--- src/rtl/muldiv_sequencer.sv ---
// Iterative signed multiply / divide engine: radix-2 Booth multiply and restoring
// divide on shared working registers, one iteration per clock, WIDTH iterations.
module muldiv_sequencer #(
  parameter int WIDTH = 32
) (
  input  logic             clk,
  input  logic             reset,
  input  logic             start,
  input  logic             op,
  input  logic [WIDTH-1:0] a,
  input  logic [WIDTH-1:0] b,
  output logic             busy,
  output logic             done,
  output logic             div_zero,
  output logic [WIDTH-1:0] hi,
  output logic [WIDTH-1:0] lo
);

  localparam int CW = (WIDTH > 1) ? $clog2(WIDTH) : 1;

  typedef enum logic [1:0] {
    ST_IDLE = 2'd0,
    ST_RUN  = 2'd1,
    ST_FIX  = 2'd2
  } state_t;

  state_t           r_state;
  state_t           w_state_n;
  logic             w_accept;
  logic             w_dz_hit;

  logic             r_op;
  logic [CW-1:0]    r_cnt;
  // r_acc doubles as Booth accumulator (multiply) and partial remainder (divide);
  // r_q is the multiplier shift register or the quotient being built.
  logic [WIDTH:0]   r_acc;
  logic [WIDTH-1:0] r_q;
  logic             r_q1;
  logic [WIDTH:0]   r_m;
  logic             r_sa;
  logic             r_sb;

  logic             r_busy;
  logic             r_done;
  logic             r_dz;
  logic [WIDTH-1:0] r_hi;
  logic [WIDTH-1:0] r_lo;

  logic [WIDTH:0]   w_booth_sum;
  logic [WIDTH:0]   w_rem_sh;
  logic [WIDTH:0]   w_trial;
  logic [WIDTH-1:0] w_abs_a;
  logic [WIDTH-1:0] w_abs_b;
  logic [WIDTH-1:0] w_quot_fix;
  logic [WIDTH-1:0] w_rem_fix;

  // State register.
  always_ff @(posedge clk or negedge reset) begin
    if (!reset) begin
      r_state <= ST_IDLE;
    end else begin
      r_state <= w_state_n;
    end
  end

  // Next-state logic; a divide by zero completes without leaving IDLE.
  always_comb begin
    w_state_n = r_state;
    w_accept  = 1'b0;
    w_dz_hit  = 1'b0;
    case (r_state)
      ST_IDLE: begin
        if (start) begin
          if (op && (b == {WIDTH{1'b0}})) begin
            w_dz_hit  = 1'b1;
            w_state_n = ST_IDLE;
          end else begin
            w_accept  = 1'b1;
            w_state_n = ST_RUN;
          end
        end else begin
          w_state_n = ST_IDLE;
        end
      end
      ST_RUN: begin
        if (r_cnt == CW'(WIDTH - 1)) begin
          w_state_n = ST_FIX;
        end else begin
          w_state_n = ST_RUN;
        end
      end
      ST_FIX:  w_state_n = ST_IDLE;
      default: w_state_n = ST_IDLE;
    endcase
  end

  // Booth recoding of the {q[0], q-1} pair selects add, subtract or pass.
  always_comb begin
    w_booth_sum = r_acc;
    case ({r_q[0], r_q1})
      2'b01:   w_booth_sum = r_acc + r_m;
      2'b10:   w_booth_sum = r_acc - r_m;
      default: w_booth_sum = r_acc;
    endcase
  end

  assign w_rem_sh   = {r_acc[WIDTH-1:0], r_q[WIDTH-1]};
  assign w_trial    = w_rem_sh - r_m;
  assign w_abs_a    = a[WIDTH-1] ? ({WIDTH{1'b0}} - a) : a;
  assign w_abs_b    = b[WIDTH-1] ? ({WIDTH{1'b0}} - b) : b;
  assign w_quot_fix = (r_sa ^ r_sb) ? ({WIDTH{1'b0}} - r_q) : r_q;
  assign w_rem_fix  = r_sa ? ({WIDTH{1'b0}} - r_acc[WIDTH-1:0]) : r_acc[WIDTH-1:0];

  // Working registers: load on accept, one Booth or restoring step per RUN cycle.
  always_ff @(posedge clk or negedge reset) begin
    if (!reset) begin
      r_op  <= 1'b0;
      r_cnt <= {CW{1'b0}};
      r_acc <= {(WIDTH + 1){1'b0}};
      r_q   <= {WIDTH{1'b0}};
      r_q1  <= 1'b0;
      r_m   <= {(WIDTH + 1){1'b0}};
      r_sa  <= 1'b0;
      r_sb  <= 1'b0;
    end else if (w_accept) begin
      r_op  <= op;
      r_cnt <= {CW{1'b0}};
      r_acc <= {(WIDTH + 1){1'b0}};
      r_q1  <= 1'b0;
      r_sa  <= a[WIDTH-1];
      r_sb  <= b[WIDTH-1];
      if (op) begin
        r_q <= w_abs_a;
        r_m <= {1'b0, w_abs_b};
      end else begin
        r_q <= b;
        r_m <= {a[WIDTH-1], a};
      end
    end else if (r_state == ST_RUN) begin
      r_cnt <= r_cnt + CW'(1);
      if (r_op) begin
        if (!w_trial[WIDTH]) begin
          r_acc <= w_trial;
          r_q   <= {r_q[WIDTH-2:0], 1'b1};
        end else begin
          r_acc <= w_rem_sh;
          r_q   <= {r_q[WIDTH-2:0], 1'b0};
        end
      end else begin
        r_acc <= {w_booth_sum[WIDTH], w_booth_sum[WIDTH:1]};
        r_q   <= {w_booth_sum[0], r_q[WIDTH-1:1]};
        r_q1  <= r_q[0];
      end
    end
  end

  // Result and status registers; busy follows the next state so it never glitches.
  always_ff @(posedge clk or negedge reset) begin
    if (!reset) begin
      r_busy <= 1'b0;
      r_done <= 1'b0;
      r_dz   <= 1'b0;
      r_hi   <= {WIDTH{1'b0}};
      r_lo   <= {WIDTH{1'b0}};
    end else begin
      r_busy <= (w_state_n != ST_IDLE);
      r_done <= (r_state == ST_FIX) || w_dz_hit;
      if (w_dz_hit) begin
        r_dz <= 1'b1;
      end else if (w_accept) begin
        r_dz <= 1'b0;
      end
      if (r_state == ST_FIX) begin
        if (r_op) begin
          r_hi <= w_rem_fix;
          r_lo <= w_quot_fix;
        end else begin
          r_hi <= r_acc[WIDTH-1:0];
          r_lo <= r_q;
        end
      end
    end
  end

  assign busy     = r_busy;
  assign done     = r_done;
  assign div_zero = r_dz;
  assign hi       = r_hi;
  assign lo       = r_lo;

endmodule

--- config.mk ---
export PLATFORM = ihp-sg13g2
export DESIGN_NAME = muldiv_sequencer
export DESIGN_NICKNAME = d
export VERILOG_FILES = /design/src/rtl/muldiv_sequencer.sv
export SDC_FILE = /design/constraint.sdc
export NUM_CORES = 1
export LEC_CHECK = 0
export ABC_AREA = 1
export BUFFER_PORTS_ARGS = -buffer_cell sg13g2_buf_2
export CAP_MARGIN = 20
export CORE_MARGIN = 20
export CORE_UTILIZATION = 56
export DETAILED_ROUTE_END_ITERATION = 6
export PLACE_DENSITY = 0.79
export SYNTH_ARGS = -nofsm -noshare
export SYNTH_HDL_FRONTEND = slang
export SYNTH_SLANG_ARGS = --single-unit
--- constraint.sdc ---
create_clock -name clk -period 3.15 [get_ports clk]
set_clock_uncertainty 0.1 [all_clocks]
set_input_delay 0.315 -clock clk [delete_from_list [all_inputs] [get_ports clk]]
set_output_delay 0.315 -clock clk [all_outputs]
set_load 0.02 [all_outputs]
# After elaboration in Yosys (flattened, before gate mapping)

Index checks and enable logic that the tools add are counted.

Bits of input ports: 68
Output and inout bits: 67
Bits in registers: 176
Word-level logic and storage cells: 71

Bitwise gates (word level): 1
Reduce and logical (&&, ||, !) cells: 8
Equal/unequal tests: 6
Add/subtract/negate cells: 8
Muxes and demuxes: 34

Operators with widths:

| cell                    | count |
|---|---|
| $mux W32                | 10 |
| $mux W33                | 5 |
| $sub A1 B32 Y32 const A | 4 |
| $pmux W33 S2            | 1 |
| $sub A33 B33 Y33        | 2 |
| $add A33 B33 Y33        | 1 |
| $logic_not A32 Y1       | 1 |
| $mux W1                 | 13 |
| $mux W5                 | 2 |
| $reduce_bool A2 Y1      | 3 |
| $add A5 B1 Y5 const B   | 1 |
| $eq A5 B5 Y1 const B    | 1 |
| $eq A2 B1 Y1 const B    | 2 |
| $eq A2 B2 Y1 const B    | 2 |
| $mux W2                 | 2 |
| $pmux W2 S2             | 1 |
| $logic_not A2 Y1        | 1 |
| $ne A2 B2 Y1 const B    | 1 |
| $reduce_and A2 Y1       | 1 |
| $logic_and A1 B1 Y1     | 1 |
| $logic_or A1 B1 Y1      | 1 |
| $xor A1 B1 Y1           | 1 |

# Depth between registers and ports, before layout

Word-level depth: 7
Mapped depth: 47
Depth with buffers taken out: 47

# Least setup slack after synthesis

No wires, ideal clock.

Kind: input to register
From: input b[0]
To: register r_acc[26]
Path buffers: 4
Setup time: 0.127 ns
Setup slack: -0.228 ns
Required time: 2.923 ns
Stages on the path: 42
Data arrival time: 3.151 ns
Cell sequence: buf_4 > nand3b_1 > nand2b_2 > nor3_2 > nand3_1 > nand2b_1 > nor2_2 > inv_2 > nor3_2 > nand2_2 > nor2_2 > inv_1 > nor2_2 > inv_2 > nor3_2 > nand2_2 > nor2_2 > inv_1 > [... 6 more ...] > nor2_2 > inv_1 > nor3_2 > nand2_2 > nor2_2 > inv_1 > nor2_2 > nand4_1 > nand2_2 > buf_8 > inv_8 > nor2_1 > buf_8 > inv_8 > buf_8 > a21oi_1 > nand2_1 > a22oi_1

Cells in the longest elaborated chain, start to end: 6
Elaborated cells on any way between the ends: 7
Classes of those cells: 4 x mux; 3 x reduce/logical

Ends and longest elaborated chain:

| element                                               | RTL line | text |
|---|---|---|
| start, declared                                       | 11       | `input logic [WIDTH-1:0] b,` |
| $logic_not A32 Y1 (*)                                 | 74       | `if (op && (b == {WIDTH{1'b0}})) begin` |
| $logic_and A1 B1 Y1 (*)                               | 74       |  |
| $mux W1 (*)                                           | 74       |  |
| $mux W1 (*)                                           | 73       | `if (start) begin` |
| $mux W1 (*)                                           | 71       | `case (r_state)` |
| $mux W33 / $reduce_bool A2 Y1 (equally long branches) | --       |  |
| end signal, assigned                                  | 119      | `r_acc <= {(WIDTH + 1){1'b0}};` |
| end signal, assigned                                  | 128      | `r_acc <= {(WIDTH + 1){1'b0}};` |
| end signal, assigned                                  | 143      | `r_acc <= w_trial;` |
| end, declared                                         | 36       | `logic [WIDTH:0] r_acc;` |

Mark *: on every way between the ends. The rest lies on a longest branch, timed or not.
A chain may end at the register's enable or synchronous reset.

# Worst setup path after layout

From: register r_m[1]
To: register r_acc[27]

Cells in the longest elaborated chain, start to end: 5
Elaborated cells on any way between the ends: 8
Classes of those cells: 3 x add/sub; 5 x mux

Ends and longest elaborated chain:

| element                                         | RTL line | text |
|---|---|---|
| start, declared                                 | 39       | `logic [WIDTH:0] r_m;` |
| start signal, assigned                          | 122      | `r_m <= {(WIDTH + 1){1'b0}};` |
| start signal, assigned                          | 134      | `r_m <= {1'b0, w_abs_b};` |
| start signal, assigned                          | 137      | `r_m <= {a[WIDTH-1], a};` |
| $sub A33 B33 Y33 (tied with other cells)        | 102      | `2'b10: w_booth_sum = r_acc - r_m;` |
| $pmux W33 S2 / $mux W33 (equally long branches) | 100, 142 |  |
| $mux W33 (*)                                    | 141      | `if (r_op) begin` |
| $mux W33 (*)                                    | 139      | `end else if (r_state == ST_RUN) begin` |
| $mux W33 (*)                                    | 125      | `end else if (w_accept) begin` |
| end signal, assigned                            | 128      |  |
| end signal, assigned                            | 143      |  |
| end signal, assigned                            | 146      | `r_acc <= w_rem_sh;` |

Mark *: on every way between the ends. The rest lies on a longest branch, timed or not. The select of a mux whose other input is x is not followed.

==> key figures <==
Final layout
  – Top library cells by usage in the layout, fill and taps aside: sg13g2_buf_1, sg13g2_nand2_1, sg13g2_o21ai_1
  – Fraction of final layout cells sized beyond drive strength 1: 20.8%
  – Number of antenna cells inserted: 0
  – Net count, final: 3190
  – Commonest non-fill, non-tap cell in the layout: sg13g2_buf_1
  – Area added between synthesis and finish: 42.7%

Timing
  – Number of max-slew violations in the final report: 0
  – RSZ-0062 raised after global routing: yes
  – Fraction of the cycle the final worst path needs: 143%
  – Highest attainable clock frequency: 222 MHz
  – Worst slew margin relative to its limit: 77.8%
  – Number of max-fanout violations in the final report: 1
  – Final setup violation count: 124
  – Min cycle time layout: 4.51 ns
  – Aggregate negative setup slack: -74.00 ns
  – Final Hold Vio Count: 0
  – Slack of the critical path: -1.36 ns
  – Worst Tran Pin Value: 0.558 ns

CTS
  – Clock transition at the registers of the reported paths: 0.04 ns
  – Clock buffer depth: 3
  – Later-pin clock latency in the skew report: 0.41 ns
  – TritonCTS clock tree: built
  – Master cell of the clock root buffer: sg13g2_buf_8
  – H-tree depth reported by CTS: 5
  – TritonCTS Buffers: 49
  – Total number of clock tree sinks: 176

Placed design
  – Placer's final routability congestion estimate: 0.582
  – Post-detailed-placement half-perimeter wirelength: 52500 µm
  – Port Buffers: 134

Route
  – Routed length on Metal4: 30500 µm
  – DR pass1 iterations: 7
  – Routed length on Metal3: 37800 µm
  – Via Count: 23.1k
  – DRT Metal2 WL: 42200 µm
  – Average wire length per cell after detail routing: 35.8 µm
  – Number of DRC markers after the initial detailed-route iteration: 3598
  – Detailed-route vias per instance: 7.38
  – ANT nets after route: 0
  – Final wirelength: 112000 µm
  – Post-route DRC violation count: 4

Global route
  – Pin count of the biggest net entering global routing: 17
  – Overall routing resource usage: 17.2%
  – Overflow left after global routing: 0
  – First-pass GRT wire length: 132000 µm
  – Initial antenna violation count: 0
  – Via count of the first global-routing pass: 18.4k

Yosys
  – Synthesized area per cell: 12.3 µm²
  – Main flop type after synthesis: sg13g2_dfrbpq_1
  – Post-synthesis instance area: 26500 µm²
  – Total nets after synthesis: 2223
  – Number of flip-flops and latches in the synthesized netlist: 176
  – Sequential element share of the synthesized area: 32.5%
  – Number of synthesis warnings: 1
  – Synthesized instance count: 2155
  – Number of unique standard cell types used by synthesis: 33

Status
  – Violations in the final reports: design-rule violations, max-fanout violations, negative setup slack
  – Run status: finished, violations left

Floorplanning
  – Die width: 258 µm
  – DIE HEIGHT: 258 µm
  – Floorplan row count: 56
  – Effective utilization at floorplan: 57.7%
  – Number of placed I/O pins: 135
  – Tap cell instance count: 0
  – Total Die Area: 66400 µm²
  – Total core area: 46000 µm²

Worst setup path
  – Worst stage delay on the critical path: 0.20 ns
  – Kind of critical path: reg -> reg
  – Cell type with the highest occurrence count on the critical path: sg13g2_nand2_2
  – Critical Path Start Type: register
  – Crit path DAT: 4.65 ns
  – Largest fanout on the critical path: 2
  – CP Data Required Time: 3.28 ns
  – Capturing element type of the critical path: register
  – Cell with the largest stage delay on the worst path: sg13g2_dfrbpq_2

Worst hold path
  – Tightest Hold Check Type: in -> reg

Flow run
  – Number of violations of the max-capacitance limit: 0
-- synth_stat cells (3+ instances only) --
cell             count  share of area, %
sg13g2_nand2_1     387                11
sg13g2_buf_8        13               1.2
sg13g2_nand2b_2      3              0.16
sg13g2_o21ai_1     203               6.9
sg13g2_nor3_2       13              0.80
sg13g2_inv_2         8              0.22
sg13g2_nor2_2       29               1.2
sg13g2_a22oi_1      57               2.3
sg13g2_or2_1         4              0.14
sg13g2_inv_8         4              0.27
sg13g2_and2_1        6              0.21
sg13g2_dfrbpq_1    176                32
sg13g2_nor2_1      221               6.0
sg13g2_xnor2_1     156               8.5
sg13g2_buf_4        17              0.93
sg13g2_nand2b_1     41               1.4
sg13g2_a21o_1        6              0.29
sg13g2_a221oi_1     32               1.8
sg13g2_nand4_1       7              0.29
sg13g2_inv_1       199               4.1
sg13g2_buf_2        25              0.85
sg13g2_nor3_1       18              0.62
sg13g2_buf_1       115               3.1
sg13g2_nand2_2      37               1.5
sg13g2_nand3_1      95               3.2
sg13g2_nor2b_1      23              0.79
sg13g2_a21oi_1     203               6.9
sg13g2_nand3b_1     29               1.4
sg13g2_xor2_1       22               1.2
-- state kept, by name (all words and copies together) (netlist names) --
register and cells:
r_sa 1, r_m 33, r_sb 1, hi 32, r_cnt 5, r_acc 33
lo 32, r_state 2, r_q1 1, done 1, div_zero 1, busy 1
r_op 1, r_q 32
-- through the flow --
step                utilization, %  cell area, µm²  setup slack [ns]  instances  hold slack [ns]
global placement              65.5           30200            -0.420       2609            0.176
detailed placement            65.5           30200            -0.651       2610            0.180
CTS                           75.5           34700            -0.520       3025            0.106
floorplan                        -           26900            -0.183       2155            0.178
finish                        82.3           37900             -1.36       3136            0.127
global route                  82.3           37900             -1.49       3136            0.109
-- cell type report --
type                    count  area (µm²)
clock buffers              49        1500
repair buffers           1088       10400
multi-input cells        1594       16000
inverters                 213        1310
fillers                  1391        8150
flip-flops and latches    176        8630
clock inverters            16        87.1
-- per-layer routing --
metal	part of all wire, %	up-vias	track usage (%)
Metal1	-	9081	-
Metal2	38	10200	42.9
Metal3	34	3461	22.1
Metal4	27	416	7.09
Metal5	1.6	-	0
-- cells by family (layout without fill, tap and decap cells) --
kind of cell	count (synthesis)	after routing	share of synthesized area, %
xor gates and xnor gates	178	178	9.73
AOI/OAI and AO/OA	501	501	18.2
buffers and inverters	385	1366	11.1
and+or+nand+nor	915	915	28.5
DFF	176	176	32.5
-- repair_timing --
action | in CTS | in global routing
pin swaps | 46 | 121
resized for setup | 101 | 321
endpoints found under the setup margin | 104 | 127
setup buffers | 357 | 184
hold buffers | 0 | 0
-- critical path, delay by kind of cell, from the launching register on --
kind | cells | cell delay (ns)
simple gates | 25 | 2.09
buf+inv | 12 | 1.07
compound gates | 5 | 0.70
flops | 1 | 0.20
xor+xnor | 1 | 0.19
-- final timing paths --
check,from,endpoint,slack [ns],depth (start not counted)
max in group asynchronous,reset,r_acc[5]$_DFFE_PN0P_,1.82,5
worst max register to register,r_m[1]$_DFFE_PN0P_,r_acc[27]$_DFFE_PN0P_,-1.36,43
worst min register to register,hi[6]$_DFFE_PN0P_,hi[6]$_DFFE_PN0P_,0.18,2
min in group asynchronous,reset,r_m[24]$_DFFE_PN0P_,0.14,1
worst max-delay path,r_m[1]$_DFFE_PN0P_,r_acc[27]$_DFFE_PN0P_,-1.36,43
worst min-delay path,a[24],r_m[24]$_DFFE_PN0P_,0.13,3
Power is not shown: default switching activity piles up to over one toggle a cycle in this logic, so the estimate is an artifact.
